This run uses the IHP SG13G2 PDK with a modified .lib file. The gates' delay, capacitance and power values were changed, so the results differ from those of the original IHP SG13G2. The other PDK files (.lef, .gds, wire RC) are unchanged.

[config.mk]
export PLATFORM = ihp-sg13g2
export DESIGN_NAME = gold_corr_sync
export DESIGN_NICKNAME = d
export VERILOG_FILES = /design/src/rtl/gold_pkg.sv /design/src/rtl/gold_popcount.sv /design/src/rtl/gold_corr_sync.sv
export SDC_FILE = /design/constraint.sdc
export NUM_CORES = 1
export LEC_CHECK = 0
export ABC_AREA = 1
export BUFFER_PORTS_ARGS = -buffer_cell sg13g2_buf_4
export CAP_MARGIN = 10
export CORE_UTILIZATION = 65
export CTS_CLUSTER_SIZE = 6
export DETAILED_ROUTE_END_ITERATION = 8
export GPL_TIMING_DRIVEN = 0
export LIB_FILES = /design/modified/sg13g2_stdcell_typ_1p20V_25C.lib
export PLACE_DENSITY = 0.82
export SYNTH_ARGS = -nofsm -noshare
export SYNTH_HDL_FRONTEND = slang
export SYNTH_HIERARCHICAL = 1
export SYNTH_SLANG_ARGS = --single-unit
[constraint.sdc]
create_clock -name clkin -period 7.9 [get_ports clkin]
set_clock_uncertainty 0.1 [all_clocks]
set_input_delay 0.395 -clock clkin [delete_from_list [all_inputs] [get_ports clkin]]
set_output_delay 0.395 -clock clkin [all_outputs]
set_load 0.05 [all_outputs]
[src/rtl/gold_pkg.sv]
// gold_pkg: shared constants, sync FSM state type and the reference Gold sequence.
package gold_pkg;
  localparam int LENGTH = 63;
  localparam int POLY_LEN = $clog2(LENGTH);
  localparam int CORR_W = $clog2(LENGTH + 1);
  typedef enum logic {SEARCH, LOCK} sync_state_t;
  // Preferred pair x^6+x+1 and x^6+x^5+x^2+x+1, both seeded all-ones; chip 0 ends up in the MSB.
  function automatic logic [LENGTH-1:0] gold_seq();
    logic [POLY_LEN-1:0] a;
    logic [POLY_LEN-1:0] b;
    logic [LENGTH-1:0] s;
    a = '1;
    b = '1;
    s = '0;
    for (int i = 0; i < LENGTH; i++) begin
      s = {s[LENGTH-2:0], a[0] ^ b[0]};
      a = {a[0] ^ a[1], a[POLY_LEN-1:1]};
      b = {b[0] ^ b[1] ^ b[2] ^ b[5], b[POLY_LEN-1:1]};
    end
    return s;
  endfunction
  localparam logic [LENGTH-1:0] GOLD_REF = gold_seq();
endpackage

[src/rtl/gold_popcount.sv]
// gold_popcount: population count of an N-bit vector as a recursive adder tree.
module gold_popcount
  import gold_pkg::*;
#(
  parameter int N = LENGTH,
  parameter int W = CORR_W
) (
  input  logic [N-1:0] i_vec,
  output logic [W-1:0] o_cnt
);
  if (N == 1) begin : g_leaf
    assign o_cnt = W'(i_vec);
  end else begin : g_node
    localparam int H = N / 2;
    logic [W-1:0] w_lo;
    logic [W-1:0] w_hi;
    gold_popcount #(.N(H), .W(W)) u_lo (.i_vec(i_vec[H-1:0]), .o_cnt(w_lo));
    gold_popcount #(.N(N - H), .W(W)) u_hi (.i_vec(i_vec[N-1:H]), .o_cnt(w_hi));
    assign o_cnt = w_lo + w_hi;
  end
endmodule

[src/rtl/gold_corr_sync.sv]
// gold_corr_sync: sliding-window Gold-code correlator with SEARCH/LOCK phase tracking.
// Define GOLD_BIT_ERR_CNT_EN to build the saturating in-lock chip error counter.
module gold_corr_sync
  import gold_pkg::*;
#(
  parameter int THRESH = 57,
  parameter int MISS_MAX = 2,
  parameter logic [LENGTH-1:0] REF_SEQ = GOLD_REF
) (
  input  logic                clkin,
  input  logic                rstn,
  input  logic                chip_en,
  input  logic                code_gold,
  output logic                sync_lock,
  output logic                peak,
  output logic [CORR_W-1:0]   corr,
  output logic [POLY_LEN-1:0] phase,
  output logic [15:0]         bit_err_cnt
);
  localparam int MW = $clog2(MISS_MAX + 1);
  logic [LENGTH-1:0] r_shreg;
  logic [CORR_W-1:0] r_fill;
  logic [MW-1:0] r_miss;
  sync_state_t r_state;
  logic [LENGTH-1:0] w_shreg_nx;
  logic [CORR_W-1:0] w_mis;
  logic [CORR_W-1:0] w_agree;
  logic [POLY_LEN-1:0] w_phase_inc;
  logic w_full;
  logic w_hit;
  logic w_bound;
  sync_state_t w_state_nx;
  logic [MW-1:0] w_miss_nx;
  logic [POLY_LEN-1:0] w_phase_nx;
  logic w_peak_nx;
  assign w_shreg_nx = {r_shreg[LENGTH-2:0], code_gold};
  gold_popcount u_pop (.i_vec(w_shreg_nx ^ REF_SEQ), .o_cnt(w_mis));
  assign w_agree = CORR_W'(LENGTH) - w_mis;
  assign w_full = chip_en && (r_fill >= CORR_W'(LENGTH - 1));
  assign w_hit = w_full && (w_agree >= CORR_W'(THRESH));
  assign w_phase_inc = (phase == POLY_LEN'(LENGTH - 1)) ? '0 : phase + 1'b1;
  assign w_bound = (w_phase_inc == POLY_LEN'(LENGTH - 1));
  always_comb begin
    w_state_nx = r_state;
    w_miss_nx = r_miss;
    w_phase_nx = phase;
    w_peak_nx = 1'b0;
    if (chip_en && r_state == SEARCH && w_hit) begin
      w_state_nx = LOCK;
      w_miss_nx = '0;
      w_phase_nx = POLY_LEN'(LENGTH - 1);
      w_peak_nx = 1'b1;
    end else if (chip_en && r_state == LOCK) begin
      w_phase_nx = w_phase_inc;
      // Only the period boundary is judged; peaks at other offsets are false alignments.
      if (w_bound && w_hit) begin
        w_peak_nx = 1'b1;
        w_miss_nx = '0;
      end else if (w_bound && r_miss == MW'(MISS_MAX - 1)) begin
        w_state_nx = SEARCH;
        w_miss_nx = '0;
        w_phase_nx = '0;
      end else if (w_bound) begin
        w_miss_nx = r_miss + 1'b1;
      end
    end
  end
  always_ff @(posedge clkin or negedge rstn) begin
    if (!rstn) begin
      r_shreg <= '0;
      r_fill <= '0;
      r_miss <= '0;
      r_state <= SEARCH;
      sync_lock <= 1'b0;
      peak <= 1'b0;
      corr <= '0;
      phase <= '0;
    end else begin
      r_state <= w_state_nx;
      r_miss <= w_miss_nx;
      phase <= w_phase_nx;
      peak <= w_peak_nx;
      sync_lock <= (w_state_nx == LOCK);
      if (chip_en) r_shreg <= w_shreg_nx;
      if (chip_en && r_fill != CORR_W'(LENGTH)) r_fill <= r_fill + 1'b1;
      if (w_full) corr <= w_agree;
    end
  end
`ifdef GOLD_BIT_ERR_CNT_EN
  logic [15:0] r_err;
  logic [POLY_LEN-1:0] w_idx;
  logic w_err;
  assign w_idx = POLY_LEN'(LENGTH - 1) - w_phase_inc;
  assign w_err = chip_en && (r_state == LOCK) && (code_gold != REF_SEQ[w_idx]);
  always_ff @(posedge clkin or negedge rstn) begin
    if (!rstn) r_err <= '0;
    else if (w_err && r_err != 16'hFFFF) r_err <= r_err + 1'b1;
  end
  assign bit_err_cnt = r_err;
`else
  assign bit_err_cnt = '0;
`endif
endmodule

[ihp-sg13g2_excerpts/config.mk]
# Excerpt of ihp-sg13g2/config.mk
# The design's config.mk overrides what is set with ?=.
export DONT_USE_CELLS += \
sg13g2_lgcp_1 \
sg13g2_sighold \
sg13g2_slgcp_1 \
sg13g2_dfrbp_2
export IO_PLACER_V ?= Metal2
export IO_PLACER_H ?= Metal3
export CORE_MARGIN ?= 17.5
export PLACE_DENSITY ?= 0.65
export MIN_ROUTING_LAYER    ?= Metal2
export MAX_ROUTING_LAYER    ?= Metal5
[ihp-sg13g2_excerpts/tech.lef]
# Excerpt of ihp-sg13g2/lef/sg13g2_tech.lef
LAYER Metal2
  TYPE ROUTING ;
  DIRECTION VERTICAL ;
  PITCH 0.48 ;
  WIDTH 0.20 ;
END Metal2
LAYER Metal3
  TYPE ROUTING ;
  DIRECTION HORIZONTAL ;
  PITCH 0.42 ;
  WIDTH 0.20 ;
END Metal3
LAYER Metal4
  TYPE ROUTING ;
  DIRECTION VERTICAL ;
  PITCH 0.48 ;
  WIDTH 0.20 ;
END Metal4
LAYER Metal5
  TYPE ROUTING ;
  DIRECTION HORIZONTAL ;
  PITCH 0.42 ;
  WIDTH 0.20 ;
END Metal5
# Excerpt of ihp-sg13g2/lef/sg13g2_stdcell.lef
SITE CoreSite
  CLASS CORE ;
  SIZE 0.48 BY 3.78 ;
END CoreSite
[ihp-sg13g2_excerpts/setRC.tcl]
# Excerpt of ihp-sg13g2/setRC.tcl
# Resistance in kohm and capacitance in pF, per um of wire. Final timing uses extracted values instead.
set_layer_rc -layer Metal2 -resistance 2.53519E-03 -capacitance 1.69121E-04
set_layer_rc -layer Metal3 -resistance 1.54329E-03 -capacitance 1.82832E-04
set_layer_rc -layer Metal4 -resistance 6.31424E-04 -capacitance 1.66454E-04
set_layer_rc -layer Metal5 -resistance 6.84051E-04 -capacitance 8.57431E-05
set_wire_rc -signal -resistance 2.07259E-03 -capacitance 1.73072E-04
set_wire_rc -clock -resistance 2.48603E-03 -capacitance 1.44812E-04
[ihp-sg13g2_excerpts/modified/cells.lib]
/* modified .lib: these are not the original PDK's values */
/* Excerpt of the modified library that the flow read. Cells: for some kinds of gate, the type with
   the most total area after synthesis of the first run. It also covers part of the worst setup path
   after synthesis of the first run. Some of that path's arcs have their delay table, with only the
   index points near the path's slews and loads. Of an arc's conditions, only those that set its
   delay on the path are kept. Further tables are examples, with their first few index points only.
   Everything else is left out. */
/* /design/modified/sg13g2_stdcell_typ_1p20V_25C.lib (modified) */
library (sg13g2_stdcell_typ_1p20V_25C) {
  delay_model : table_lookup;
  capacitive_load_unit (1,pf);
  leakage_power_unit : "1pW";
  time_unit : "1ns";
  voltage_unit : "1V";
  nom_voltage : 1.2;
  power_lut_template (POWER_7x7ds1) {
    variable_1 : input_transition_time;
    variable_2 : total_output_net_capacitance;
  }
  lu_table_template (TIMING_DELAY_7x7ds1) {
    variable_1 : input_net_transition;
    variable_2 : total_output_net_capacitance;
  }
  power_lut_template (passive_POWER_7x1ds1) {
    variable_1 : input_transition_time;
  }
  cell (sg13g2_a21o_1) {
    area : 12.7008;
    cell_leakage_power : 169.377;
    pin (X) {
      direction : "output";
      function : "((A1*A2)+B1)";
      timing () {
        related_pin : "A1";
        timing_sense : positive_unate;
        timing_type : combinational;
        cell_rise (TIMING_DELAY_7x7ds1) {
          index_1 ("0.0186, 0.0966");
          index_2 ("0.001, 0.0234");
          values ( \
            "0.113076, 0.212044", \
            "0.1633, 0.262443" \
          );
        }
      }
    }
    pin (A1) {
      direction : "input";
      capacitance : 0.00307087;
    }
    pin (A2) {
      direction : "input";
      capacitance : 0.00317229;
    }
    pin (B1) {
      direction : "input";
      capacitance : 0.00297374;
    }
  }
  cell (sg13g2_buf_1) {
    area : 7.2576;
    cell_leakage_power : 239.388;
    pin (X) {
      direction : "output";
      function : "A";
      timing () {
        related_pin : "A";
        timing_sense : positive_unate;
        timing_type : combinational;
        cell_rise (TIMING_DELAY_7x7ds1) {
          index_1 ("0.0186, 0.0966");
          index_2 ("0.001, 0.0234");
          values ( \
            "0.0795214, 0.184504", \
            "0.132759, 0.238765" \
          );
        }
      }
    }
    pin (A) {
      direction : "input";
      capacitance : 0.00296504;
    }
  }
  cell (sg13g2_dfrbpq_1) {
    area : 48.9888;
    cell_leakage_power : 837.246;
    pin (Q) {
      direction : "output";
      function : "IQ";
      timing () {
        related_pin : "CLK";
        timing_sense : non_unate;
        timing_type : rising_edge;
        cell_fall (TIMING_DELAY_7x7ds1) {
          index_1 ("0.0186, 0.0966, 0.174");
          index_2 ("0.001, 0.0234");
          values ( \
            "0.169714, 0.23003", \
            "0.211083, 0.271538", \
            "0.238895, 0.299318" \
          );
        }
      }
    }
    pin (CLK) {
      direction : "input";
      capacitance : 0.00290816;
      internal_power () {
        rise_power (passive_POWER_7x1ds1) {
          index_1 ("0.0186, 0.0966, 0.174");
          values ( \
            "0.010384, 0.0100209, 0.0100457" \
          );
        }
      }
    }
    pin (D) {
      direction : "input";
      capacitance : 0.0014906;
    }
    pin (RESET_B) {
      direction : "input";
      capacitance : 0.00534099;
    }
    ff (IQ,IQN) {
      clear : "RESET_B'";
      clocked_on : "CLK";
      next_state : "D";
    }
  }
  cell (sg13g2_inv_1) {
    area : 5.4432;
    cell_leakage_power : 133.567;
    pin (Y) {
      direction : "output";
      function : "!(A)";
      timing () {
        related_pin : "A";
        timing_sense : negative_unate;
        timing_type : combinational;
        cell_rise (TIMING_DELAY_7x7ds1) {
          index_1 ("0.0186, 0.0966");
          index_2 ("0.001, 0.0234");
          values ( \
            "0.0277623, 0.114611", \
            "0.0537751, 0.171962" \
          );
        }
      }
    }
    pin (A) {
      direction : "input";
      capacitance : 0.00272408;
    }
  }
  cell (sg13g2_mux2_1) {
    area : 18.144;
    cell_leakage_power : 359.655;
    pin (X) {
      direction : "output";
      function : "(!S*A0)+(S*A1)";
      timing () {
        related_pin : "A0";
        timing_sense : positive_unate;
        timing_type : combinational;
        cell_rise (TIMING_DELAY_7x7ds1) {
          index_1 ("0.0186, 0.0966, 0.174");
          index_2 ("0.001, 0.0234");
          values ( \
            "0.0839835, 0.159055", \
            "0.121735, 0.19716", \
            "0.147425, 0.2238" \
          );
        }
      }
    }
    pin (A0) {
      direction : "input";
      capacitance : 0.00330885;
    }
    pin (A1) {
      direction : "input";
      capacitance : 0.00343269;
    }
    pin (S) {
      direction : "input";
      capacitance : 0.00600987;
    }
  }
  cell (sg13g2_nand2_2) {
    area : 10.8864;
    cell_leakage_power : 292.283;
    pin (Y) {
      direction : "output";
      function : "!(A*B)";
      internal_power () {
        related_pin : "B";
        rise_power (POWER_7x7ds1) {
          index_1 ("0.0186, 0.0966");
          index_2 ("0.001, 0.0468");
          values ( \
            "0.00468187, 0.00508657", \
            "0.00434022, 0.00475334" \
          );
        }
      }
    }
    pin (A) {
      direction : "input";
      capacitance : 0.00637445;
    }
    pin (B) {
      direction : "input";
      capacitance : 0.00651297;
    }
  }
  cell (sg13g2_nand2b_1) {
    area : 9.072;
    pin (Y) {
      direction : "output";
      function : "!(!A_N*B)";
      timing () {
        related_pin : "B";
        timing_sense : negative_unate;
        timing_type : combinational;
        cell_fall (TIMING_DELAY_7x7ds1) {
          index_1 ("0.0186, 0.0966, 0.174");
          index_2 ("0.001, 0.0234, 0.039");
          values ( \
            "0.042398, 0.148407, 0.220037", \
            "0.0685094, 0.188122, 0.260789", \
            "0.084477, 0.222691, 0.298978" \
          );
        }
      }
    }
    pin (A_N) {
      direction : "input";
      capacitance : 0.00255609;
    }
    pin (B) {
      direction : "input";
      capacitance : 0.00344892;
    }
  }
  cell (sg13g2_nor2_1) {
    area : 7.2576;
    cell_leakage_power : 139.311;
    pin (Y) {
      direction : "output";
      function : "!(A+B)";
      timing () {
        related_pin : "A";
        timing_sense : negative_unate;
        timing_type : combinational;
        cell_rise (TIMING_DELAY_7x7ds1) {
          index_1 ("0.0186, 0.0966");
          index_2 ("0.001, 0.0234");
          values ( \
            "0.0448843, 0.185021", \
            "0.0702033, 0.218323" \
          );
        }
      }
    }
    pin (A) {
      direction : "input";
      capacitance : 0.00319271;
    }
    pin (B) {
      direction : "input";
      capacitance : 0.00306501;
    }
  }
  cell (sg13g2_o21ai_1) {
    area : 9.072;
    cell_leakage_power : 217.821;
    pin (Y) {
      direction : "output";
      function : "!((A1+A2)*B1)";
      timing () {
        related_pin : "A1";
        timing_sense : negative_unate;
        timing_type : combinational;
        cell_rise (TIMING_DELAY_7x7ds1) {
          index_1 ("0.0186, 0.0966");
          index_2 ("0.001, 0.0234");
          values ( \
            "0.0835519, 0.279534", \
            "0.119185, 0.32004" \
          );
        }
      }
    }
    pin (A1) {
      direction : "input";
      capacitance : 0.00333783;
    }
    pin (A2) {
      direction : "input";
      capacitance : 0.00330719;
    }
    pin (B1) {
      direction : "input";
      capacitance : 0.00317753;
    }
  }
  cell (sg13g2_tielo) {
    area : 7.2576;
    cell_leakage_power : 104.126;
    pin (L_LO) {
      direction : "output";
      function : "0";
    }
  }
  cell (sg13g2_xor2_1) {
    area : 14.5152;
    cell_leakage_power : 343.76;
    pin (X) {
      direction : "output";
      function : "(A^B)";
      timing () {
        related_pin : "A";
        timing_sense : positive_unate;
        timing_type : combinational;
        when : "!B";
        cell_rise (TIMING_DELAY_7x7ds1) {
          index_1 ("0.0186, 0.0966, 0.174, 0.3294");
          index_2 ("0.001, 0.0234");
          values ( \
            "0.0948227, 0.271445", \
            "0.143487, 0.319214", \
            "0.176368, 0.351261", \
            "0.224841, 0.398773" \
          );
        }
      }
      internal_power () {
        related_pin : "B";
        rise_power (POWER_7x7ds1) {
          index_1 ("0.0186, 0.0966");
          index_2 ("0.001, 0.0234");
          values ( \
            "0.00786684, 0.00740331", \
            "0.00709535, 0.0070339" \
          );
        }
      }
    }
    pin (A) {
      direction : "input";
      capacitance : 0.00775611;
    }
    pin (B) {
      direction : "input";
      capacitance : 0.00693307;
    }
  }
}
# results with the modified .lib
==> After elaboration in Yosys (flattened, before gate mapping) <==
Index checks and enable logic that the tools add are counted.
{ "word_totals": {"register_bits": 84, "wordCells": 112} }
{ "classes": {"add_sub_neg": 66, "order_cmp": 2, "n_eq_ne": 5, "n_mux": 17, "bitwise_logic": 2, "reduce_logical": 13} }
{ "op_table": {"columns": ["op", "n"], "rows": [
  ["$add 6x6->6", 15],
  ["$add 1x1->2", 31],
  ["$add 2x2->3", 15],
  ["$not 32->32", 1],
  ["$mux 6", 5],
  ["$add 6x1->6 const B", 2],
  ["$eq 6x6->1 const B", 2],
  ["$ge 6x6->1 const B", 2],
  ["$mux 2", 5],
  ["$logic_and 1x1->1", 8],
  ["$mux 1", 7],
  ["$ne 6x6->1 const B", 1],
  ["$sub 6x6->6 const A", 1],
  ["$reduce_bool 2->1", 2],
  ["$reduce_bool 4->1", 1],
  ["$add 1x2->3", 1],
  ["$reduce_and 3->1", 1],
  ["$add 2x1->2 const B", 1],
  ["$eq 2x1->1 const B", 1],
  ["$ne 2x2->1 const B", 1],
  ["$reduce_and 2->1", 1],
  ["$not 1->1", 1]
]} }

==> Depth between registers and ports, before layout <==
Gate-level depths: netlist of the first run.
{ "depth": {"ltp_word": 14, "mapped_depth": 40, "ltp_nobuf": 39} }

==> By module <==
The synthesis of the first run kept the hierarchy.
{ "modules_own_cells": {"columns": ["module", "n_inst", "cells_per_inst", "area_each_um2", "seq_area_each_um2"], "rows": [
  ["gold_popcount at u_pop ...", 62, 27, 293.9, 0.0],
  ["gold_corr_sync", 1, 403, 6702.4, 4115.1],
  ["gold_popcount at u_pop.g_node.u_hi.g_node.u_hi.g_node.u_hi.g_node.u_hi.g_node.u_hi.g_node.u_hi ...", 63, 7, 50.8, 0.0]
]} }

==> Least setup slack after synthesis of the first run <==
Ideal clock, no wire load.
{ "synth_timing": {"kind": "flip-flop to flip-flop", "from": "register r_shreg[16]", "to": "register phase[1]", "setup_time_ps": 130, "t_arrival_ps": 4185, "slack_ps": 3485, "stages_incl_launch_ff": 29, "period_less_slack_ps": 4415, "path_cell_list": "dfrbpq_1 > inv_1 > buf_1 > xor2_1 > nand2_2 > o21ai_1 > xor2_1 > xor2_1 > nand2_1 > nand2_2 > xor2_1 > xor2_1 > xor2_1 > xor2_1 > xor2_1 > xor2_1 > nand2_2 > nand2_2 > nand2_2 > nand3_1 > nand2_2 > nor2_1 > nand2b_1 > nor2_1 > nand2_2 > nand2_2 > nand2_2 > nor2_1 > nor2b_1"} }
{ "synth_between": {"elab_chain_cells": 14, "elab_cells_between_ends": 16, "cone_classes": "add/sub: 7; order compare: 1; mux: 3; bitwise: 1; reduce/logical: 4"} }
{ "synth_lines": {"columns": ["element", "line_no", "source"], "rows": [
  ["from (decl)", "gold_corr_sync.sv:21", "logic [LENGTH-1:0] r_shreg;"],
  ["from (signal assigned)", "gold_corr_sync.sv:84", "if (chip_en) r_shreg <= w_shreg_nx;"],
  ["$not 32->32 (no line) *", null, null],
  ["net u_pop.g_node.u_lo.g_node.u_hi.g_node.u_lo.g_node.u_lo.g_node.u_hi.g_node.w_lo[0]", "gold_popcount.sv:15", "logic [W-1:0] w_lo;"],
  ["$add 1x1->2 *", "gold_popcount.sv:19", "assign o_cnt = w_lo + w_hi;"],
  ["net u_pop.g_node.u_lo.g_node.u_hi.g_node.u_lo.g_node.u_lo.g_node.w_hi[0]", "gold_popcount.sv:16", "logic [W-1:0] w_hi;"],
  ["$add 2x2->3 *", "gold_popcount.sv:19", null],
  ["net u_pop.g_node.u_lo.g_node.u_hi.g_node.u_lo.g_node.w_lo[2]", "gold_popcount.sv:15", null],
  ["$add 6x6->6 *", "gold_popcount.sv:19", null],
  ["net u_pop.g_node.u_lo.g_node.u_hi.g_node.w_lo[3]", "gold_popcount.sv:15", null],
  ["[... 1 more ...]", null, null],
  ["net u_pop.g_node.u_lo.g_node.w_hi[3]", "gold_popcount.sv:16", null],
  ["[... 1 more ...]", null, null],
  ["net u_pop.g_node.w_lo[3]", "gold_popcount.sv:15", null],
  ["[... 1 more ...]", null, null],
  ["net w_mis[5]", "gold_corr_sync.sv:26", "logic [CORR_W-1:0] w_mis;"],
  ["$sub 6x6->6 *", "gold_corr_sync.sv:38", "assign w_agree = CORR_W'(LENGTH) - w_mis;"],
  ["$ge 6x6->1 *", "gold_corr_sync.sv:40", "assign w_hit = w_full && (w_agree >= CORR_W'(THRESH));"],
  ["$logic_and 1x1->1 *", "gold_corr_sync.sv:40", null],
  ["$logic_and 1x1->1", "gold_corr_sync.sv:56", "if (w_bound && w_hit) begin"],
  ["$mux 6", "gold_corr_sync.sv:56", null],
  ["$mux 6", "gold_corr_sync.sv:53", "end else if (chip_en && r_state == LOCK) begin"],
  ["$mux 6", "gold_corr_sync.sv:48", "if (chip_en && r_state == SEARCH && w_hit) begin"],
  ["to (signal assigned)", "gold_corr_sync.sv:81", "phase <= w_phase_nx;"],
  ["to (decl)", "gold_corr_sync.sv:17", "output logic [POLY_LEN-1:0] phase,"]
]} }
The timed path passes the listed nets; every way through them passes the cells marked *. The select of a mux whose other input is x is not followed.
A chain may end at the register's enable or synchronous reset.

==> Worst setup path in the final report of the first run <==
{ "layout_timing": {"from": "register r_shreg[5]", "to": "register phase[1]"} }
{ "layout_between": {"elab_chain_cells": 14, "elab_cells_between_ends": 16, "cone_classes": "add/sub: 7; order compare: 1; mux: 3; bitwise: 1; reduce/logical: 4"} }
{ "layout_lines": {"columns": ["element", "line_no"], "rows": [
  ["$not 32->32 (no line) *", null],
  ["net u_pop.g_node.u_lo.g_node.u_lo.g_node.u_lo.g_node.u_hi.g_node.u_hi.g_node.w_hi[0]", "gold_popcount.sv:16"],
  ["$add 1x1->2 *", "gold_popcount.sv:19"],
  ["net u_pop.g_node.u_lo.g_node.u_lo.g_node.u_lo.g_node.u_hi.g_node.w_hi[0]", "gold_popcount.sv:16"],
  ["$add 2x2->3 *", "gold_popcount.sv:19"],
  ["net u_pop.g_node.u_lo.g_node.u_lo.g_node.u_lo.g_node.w_hi[2]", "gold_popcount.sv:16"],
  ["$add 6x6->6 *", "gold_popcount.sv:19"],
  ["net u_pop.g_node.u_lo.g_node.u_lo.g_node.w_lo[2]", "gold_popcount.sv:15"],
  ["[... 1 more ...]", null],
  ["net u_pop.g_node.u_lo.g_node.w_lo[4]", "gold_popcount.sv:15"],
  ["[... 1 more ...]", null],
  ["net u_pop.g_node.w_lo[4]", "gold_popcount.sv:15"],
  ["[... 1 more ...]", null],
  ["net w_mis[5]", "gold_corr_sync.sv:26"],
  ["$sub 6x6->6 *", "gold_corr_sync.sv:38"],
  ["$ge 6x6->1 *", "gold_corr_sync.sv:40"],
  ["$logic_and 1x1->1 *", "gold_corr_sync.sv:40"],
  ["$logic_and 1x1->1", "gold_corr_sync.sv:56"],
  ["$mux 6", "gold_corr_sync.sv:56"],
  ["$mux 6", "gold_corr_sync.sv:53"],
  ["$mux 6", "gold_corr_sync.sv:48"]
]} }
Marked as above.

==> The excerpt's cells in the synthesized netlist of the first run <==
{ "synth_cell_usage": {"columns": ["cell_type", "n", "area_um2"], "rows": [
  ["xor2_1", 435, 6314.1],
  ["nand2_2", 503, 5475.9],
  ["dfrbpq_1", 84, 4115.1],
  ["buf_1", 398, 2888.5],
  ["o21ai_1", 133, 1206.6],
  ["nor2_1", 88, 638.7],
  ["inv_1", 107, 582.4],
  ["tielo", 64, 464.5],
  ["mux2_1", 1, 18.1],
  ["nand2b_1", 2, 18.1],
  ["a21o_1", 1, 12.7],
  ["other types (14)", 702, 6392.1],
  ["total", 2518, 28126.8]
]} }

==> Cell delays on the worst setup path before layout of the first run <==
Ideal clock, no wire load.
{ "synth_launch": {"kind": "flip-flop to flip-flop", "launch_clock_arrival_ns": 0.0000} }
{ "synth_arcs": {"columns": ["cell_type", "pins", "edges", "input_transition_ns", "fanout", "load_cap_pF", "cell_delay_ns", "out_arrival_ns"], "rows": [
  ["dfrbpq_1", "CLK -> Q", "rise -> fall", 0.0000, 1, 0.0027, 0.1644, 0.1644],
  ["inv_1", "A -> Y", "fall -> rise", 0.0212, 3, 0.0099, 0.0637, 0.2280],
  ["buf_1", "A -> X", "rise -> rise", 0.0651, 2, 0.0143, 0.1741, 0.4021],
  ["xor2_1", "A -> X", "rise -> rise", 0.1098, 2, 0.0138, 0.2496, 0.6518],
  ["nand2_2", "B -> Y", "rise -> fall", 0.1915, 2, 0.0108, 0.1136, 0.7654],
  ["o21ai_1", "A1 -> Y", "fall -> rise", 0.0812, 2, 0.0104, 0.1958, 0.9612],
  ["xor2_1", "B -> X", "rise -> rise", 0.1754, 2, 0.0112, 0.2471, 1.2084],
  ["xor2_1", "A -> X", "rise -> rise", 0.1626, 2, 0.0114, 0.2526, 1.4610],
  ["nand2_1", "B -> Y", "rise -> fall", 0.1723, 1, 0.0063, 0.1146, 1.5756],
  ["nand2_2", "A -> Y", "fall -> rise", 0.0832, 2, 0.0135, 0.0665, 1.6421],
  ["xor2_1", "B -> X", "rise -> rise", 0.0578, 2, 0.0112, 0.1974, 1.8394],
  ["xor2_1", "A -> X", "rise -> rise", 0.1579, 2, 0.0146, 0.2761, 2.1155],
  ["[... 5 more ...]", null, null, null, null, null, null, null],
  ["nand2_2", "A -> Y", "fall -> rise", 0.0590, 2, 0.0135, 0.0578, 3.3571],
  ["nand2_2", "A -> Y", "rise -> fall", 0.0583, 2, 0.0095, 0.0662, 3.4232],
  ["nand3_1", "A -> Y", "fall -> rise", 0.0691, 1, 0.0068, 0.0679, 3.4912],
  ["nand2_2", "B -> Y", "rise -> fall", 0.0669, 3, 0.0097, 0.0769, 3.5681],
  ["nor2_1", "A -> Y", "fall -> rise", 0.0511, 1, 0.0036, 0.0720, 3.6401],
  ["nand2b_1", "B -> Y", "rise -> fall", 0.0724, 1, 0.0030, 0.0707, 3.7108],
  ["nor2_1", "B -> Y", "fall -> rise", 0.0424, 1, 0.0068, 0.0830, 3.7938],
  ["nand2_2", "B -> Y", "rise -> fall", 0.0832, 3, 0.0128, 0.0915, 3.8853],
  ["nand2_2", "A -> Y", "fall -> rise", 0.0685, 7, 0.0262, 0.0865, 3.9718],
  ["nand2_2", "B -> Y", "rise -> fall", 0.0940, 5, 0.0152, 0.1023, 4.0741],
  ["nor2_1", "A -> Y", "fall -> rise", 0.0707, 1, 0.0032, 0.0757, 4.1498],
  ["nor2b_1", "A -> Y", "rise -> fall", 0.0536, 1, 0.0015, 0.0351, 4.1849]
]} }
{ "synth_capture": {"t_arrival_ns": 4.1849, "required_ns": 7.6697, "slack_ns": 3.4848} }

# results with the modified .lib
==> results by group, run 1 <==
GRT
  • Vias in the first global route: 12405
  • Gr usage total: approximately 9%
  • Busiest grt layer: Metal2
  • GRT Metal3 Usage: a little under an eighth
  • Metal4 GRT Util: less than 1%
  • First-pass GRT wire length: 65900 microns
  • Metal2 GRT Util: ~24%
  • Pin count of the biggest net entering global routing: 17
  • Initial antenna violation count: 0
  • Overflow left after global routing: 0

Die
  • Die ar.: 59100 sq um
  • Rows: 54
  • Ports: 34
  • Chip Height: ~240 microns
  • Tap cells: 0
  • Core box area: 42300 sq um
  • Die Wd: between 200 and 250 microns
  • Initial core utilization: 66.5%

STA
  • Crit path time final: 5.16 ns
  • Final setup viols: 0
  • RSZ-0062 raised after global routing: false
  • Max-slew violations: 0
  • Slew @ Worst Pin: 0.431 ns
  • Max_slew headroom: 82.8%
  • Final hold violations: 0
  • Max-fanout violation count: 1
  • Fin crit share: 65.4%
  • Fin Setup TNS: 0 ns
  • Fmax: 194 MHz

Final layout
  • Filler cells: approximately 2200
  • Antenna cells: 0
  • Layout overhead on the synthesized area: 11.5%
  • Share of cells above drive strength 1: 19.5%
  • Nets: about 2900

Synth
  • Yosys cell types: 25
  • Cell with the most instances after synthesis: nand2_2
  • Area contributors post-synth: xor2_1 22%, nand2_2 19%, dfrbpq_1 15%
  • Synth top cells by count: 503 x nand2_2, 435 x xor2_1, 405 x nand2_1
  • Avg Cell Area, Syn: 11.2 sq um
  • Register bit total from synthesis: 84
  • Yosys warns: 128
  • Yosys top cell by area: xor2_1
  • Post-synthesis cell area: 28100 sq um
  • Cells after synthesis: roughly 2500
  • Ys flop type: dfrbpq_1
  • Yosys top cell area share: ~22%
  • Seq/Total Area, Yosys: 14.6%

Worst setup path
  • Worst Path Required: 8.27 ns
  • WS Path Type: flop to flop
  • CP arrival: 5.53 ns
  • Critical path's largest stage delay: ~0.32 ns
  • Worst-path fanout max: 7
  • Critical-path top delay cell: xor2_1
  • CP startpoint kind: flop
  • Setup crit end kind: flop

Outcome
  • Failing checks: max-fanout violations
  • Status: complete, but fails checks

Detailed routing
  • Antenna viol nets, final: 0
  • WL/cell: around 13 microns
  • Routed vias/inst: about 4.4
  • Detailed Route Iter0 Violations: between 500 and 600
  • Drt total wl: about 38000 microns
  • DR DRC count: 0
  • First-pass iteration count of the detailed router: 5
  • Vias: about 13000

CTS
  • Clock transition at path regs: 0.06 ns
  • Insertion delay to the later sink of the worst-skew pair: 0.59 ns
  • H-tree levels: 4
  • CTS Buf Count: 17
  • CTS tree: built
  • CTS Buffer Depth: 2
  • Clk sinks: 84
  • Root Buffer: buf_8

Hold path
  • Hold Path Class: primary input to flop

Job
  • Max Cap Violations: 0

Place
  • Port bufs: 16
  • Estimated wirelength of the detail-placed design: 33000 microns
  • Gpl congestion: 0.439
state kept, by name (all words and copies together) (netlist names):
| register | cells |
|---|---|
| corr | 6 |
| peak | 1 |
| phase | 6 |
| r_fill | 6 |
| r_miss | 2 |
| r_shreg | 62 |
| r_state | 1 |
kinds of logic after synthesis:
logic type / Yosys count / share of synthesized area (%)
compound gates: 134 / 4.33
xor+xnor: 562 / 29.0
buf+inv: 518 / 12.9
flops: 84 / 14.6
mux: 1 / 0.0645
other cells: 64 / 1.65
simple gates: 1155 / 37.4
final cells by class:
class | count | area (sq um) | share of cell area, %
buffer | 409 | 3020 | 9.64
clock buffer | 29 | 836 | 2.67
inverter | 109 | 597 | 1.90
multi-input combinational | 1852 | 19900 | 63.5
sequential | 84 | 4120 | 13.1
tie | 331 | 2400 | 7.66
timing repair buffer | 46 | 459 | 1.46
metrics by stage:
stage	std cells	cell area (sq um)	utilization (%)	hold WS, ns	setup slack [ns]
finish	2860	31400	74.1	0.0392	2.74
global route	2860	31400	74.1	0.00677	2.18
CTS	2860	31400	74.1	0.0213	2.68
detailed placement	2830	30500	72.1	0.211	2.78
global placement	2801	30300	71.6	0.203	2.87
floorplan	2785	30100	-	0.200	3.48
metal layers:
metal   share of wire (%)  vias to the layer above  routed length, microns
Metal5              0.018                        -                       7
Metal4                2.8                        4                    1080
Metal3                 34                      185                   12800
Metal2                 64                     4805                   24200
Metal1                  -                     7651                       -
timing repair:
item	in CTS	in global routing
endpoints found under the hold margin	1	0
setup buffers	0	0
hold buffers	1	0
resized for setup	0	0
placed cells by master (no fill, tap or decap):
master / count
a21o_1: 1
buf_1: 439
buf_16: 16
buf_2: 8
buf_4: 17
buf_8: 3
dfrbpq_1: 84
dlygate4sd3_1: 1
inv_1: 107
inv_2: 2
mux2_1: 1
nand2_1: 405
nand2_2: 503
nand2b_1: 2
nand2b_2: 2
nand3_1: 73
nand3b_1: 1
nor2_1: 88
nor2_2: 4
nor2b_1: 70
nor2b_2: 2
nor3_1: 4
nor3_2: 1
o21ai_1: 133
tielo: 331
xnor2_1: 127
xor2_1: 435
critical path, delay by kind of cell (launching register included):
kind / cells / cell delay (ns)
compound gates: 1 / 0.23
buf+inv: 2 / 0.30
flops: 1 / 0.20
xor+xnor: 9 / 2.62
simple gates: 16 / 1.59
final timing paths:
| path | cells past startpoint | slack [ns] | end | from |
|---|---|---|---|---|
| worst max register to register | 28 | 2.74 | phase[1] | r_shreg[5] |
| max in group asynchronous | 5 | 6.07 | corr[2] | rstn |
| min in group asynchronous | 2 | 0.31 | r_shreg[4] | rstn |
| worst min-delay path | 4 | 0.04 | r_shreg[57] | chip_en |
| worst max-delay path | 28 | 2.74 | phase[1] | r_shreg[5] |
| worst min register to register | 2 | 0.21 | r_shreg[52] | r_shreg[51] |
Power of run 1 is not shown: default switching activity piles up to over one toggle a cycle in this logic, so the estimate is an artifact.
==> run 2: changes to the inputs <==
Clock period 7.9 ns to 4.9 ns, I/O delays scaled along.
# results with the modified .lib
==> run 2 against run 1 <==
  * The run ends with max-fanout violations, negative setup slack unresolved
  * Global-route usage is essentially flat
  * Fmax grew 1.9%
  * Largest cell class unchanged
  * Critical path depth is the same
==> results by group, run 2 (same netlist as run 1, synthesis figures left out) <==
Outcome
  • Status: complete, but fails checks
  • Failing checks: max-fanout violations, negative setup slack

Die
  • Core box area: 42300 sq um
  • Chip Height: 243 microns
  • Ports: 34
  • Initial core utilization: around two thirds
  • Rows: 54
  • Die Wd: 243 microns
  • Tap cells: 0
  • Die ar.: 59100 sq um

STA
  • RSZ-0062 raised after global routing: true
  • Crit path time final: ~5.1 ns
  • Max-fanout violation count: 1
  • Fmax: 197 MHz
  • Post-route setup slack: -0.170 ns
  • Final setup viols: 7
  • Fin Setup TNS: -0.879 ns
  • Max-slew violations: 0
  • Slew @ Worst Pin: 0.425 ns
  • Final hold violations: 0
  • Fin crit share: 103%
  • Max_slew headroom: 83.1%
  • Hold_ws: ~0.16 ns

Place
  • Gpl congestion: about 0.44
  • Estimated wirelength of the detail-placed design: 33000 microns
  • Cells after DPL: 2830
  • Port bufs: 16

GRT
  • Gr usage total: about 8.8%
  • Pin count of the biggest net entering global routing: 17
  • First-pass GRT wire length: between 60000 and 70000 microns
  • Vias in the first global route: ~12000
  • Overflow left after global routing: 0
  • Initial antenna violation count: 0

Final layout
  • Most common cell after layout, fill and taps aside: nand2_2
  • Nets: 2866
  • Post-route insts no fill: 2872
  • Filler cells: 2142
  • Max FFs per register: 62
  • Commonest cells after routing, fill and taps aside: 503 x nand2_2, 441 x buf_1, 435 x xor2_1, 405 x nand2_1, 331 x tielo
  • Share of cells above drive strength 1: 19.8%
  • Layout overhead on the synthesized area: 11.9%
  • Antenna cells: 0
  • Top reg by flops: r_shreg
  • Register area: between 4000 and 5000 sq um
  • Multi-input logic area: around 20000 sq um

Detailed routing
  • Detailed Route Iter0 Violations: 531
  • First-pass iteration count of the detailed router: 5
  • Routed vias/inst: 4.43
  • Highest Signal Layer: Metal4
  • Vias: 12730
  • DR DRC count: 0
  • Metal2 wire length: 24300 microns
  • Antenna viol nets, final: 0
  • Metal3 Routed Length: 12800 microns
  • WL/cell: 13.3 microns
  • Metal4 routed WL: 1160 microns
  • Drt total wl: around 38000 microns

Worst setup path
  • R2R Path Start: r_shreg[22]
  • Worst-path fanout max: 7
  • WS Path Type: flop to flop
  • Critical-path top delay cell: xor2_1
  • CP startpoint kind: flop
  • Worst reg2reg endpoint: phase[1]
  • Reg2reg setup slack: -0.17 ns
  • Reg2reg path depth: 28
  • CP arrival: 5.44 ns
  • Worst Path Required: 5.27 ns
  • Critical path's largest stage delay: 0.35 ns
  • Setup crit end kind: flop

CTS
  • Insertion delay to the later sink of the worst-skew pair: 0.59 ns
  • CTS Buffer Depth: 2
  • H-tree levels: 4
  • Clk sinks: 84
  • Clock transition at path regs: 0.06 ns
  • Root Buffer: buf_8
  • CTS Buf Count: 17
  • CTS tree: built

Hold path
  • Hold Path Class: primary input to async pin

Job
  • Max Cap Violations: 0
run 2: cell types whose count changed in the layout (fill, tap and decap cells not counted), sizes merged:
| cell | delta |
|---|---|
| buf | +11 |
| dlygate4sd3 | +1 |
run 2: final cells by class:
cell class / count / share of cell area, %
inverters: 109 / 1.90
repair buffers: 59 / 1.79
clock buffers: 29 / 2.66
tie cells: 331 / 7.63
flip-flops and latches: 84 / 13.1
multi-input cells: 1852 / 63.3
plain buffers: 408 / 9.63
run 2: worst max path at each step:
stage                      startpoint  endpoint  slack, ns  cells past startpoint
after global placement     r_shreg[5]  phase[3]      -0.13                     28
after floorplan           r_shreg[16]  phase[1]       0.48                     28
after detailed placement   r_shreg[5]  phase[2]      -0.22                     28
after CTS                 r_shreg[16]  phase[1]       -0.1                     28
final                     r_shreg[22]  phase[1]      -0.17                     28
after global routing       r_shreg[4]  phase[1]      -0.55                     28
run 2: timing repair:
item	4_1_cts	5_1_grt
setup buffers	11	1
endpoints found under the hold margin	8	0
hold buffers	2	0
resized for setup	7	4
pin swaps	27	9
endpoints found under the setup margin	9	10
run 2: through the flow:
step / setup slack, ns / area [sq um] / util [%]
finish: -0.170 / 31500 / 74.4
global route: -0.552 / 31500 / 74.4
CTS: -0.0971 / 31500 / 74.3
detailed placement: -0.222 / 30500 / 72.1
global placement: -0.129 / 30300 / 71.6
floorplan: 0.485 / 30100 / -
run 2: layer usage:
layer,global-route usage [%],vias up
Metal2,24.4,4851
Metal4,0.236,0
Metal5,0,-
Metal1,-,7672
Metal3,11.9,207
run 2: critical path, delay by kind of cell, from the launching register on:
kind / cells / cell delay [ns]
flops: 1 / 0.20
compound gates: 1 / 0.23
xor+xnor: 9 / 2.54
buf+inv: 2 / 0.29
simple gates: 16 / 1.60
Power of run 2 is left out for the same reason.
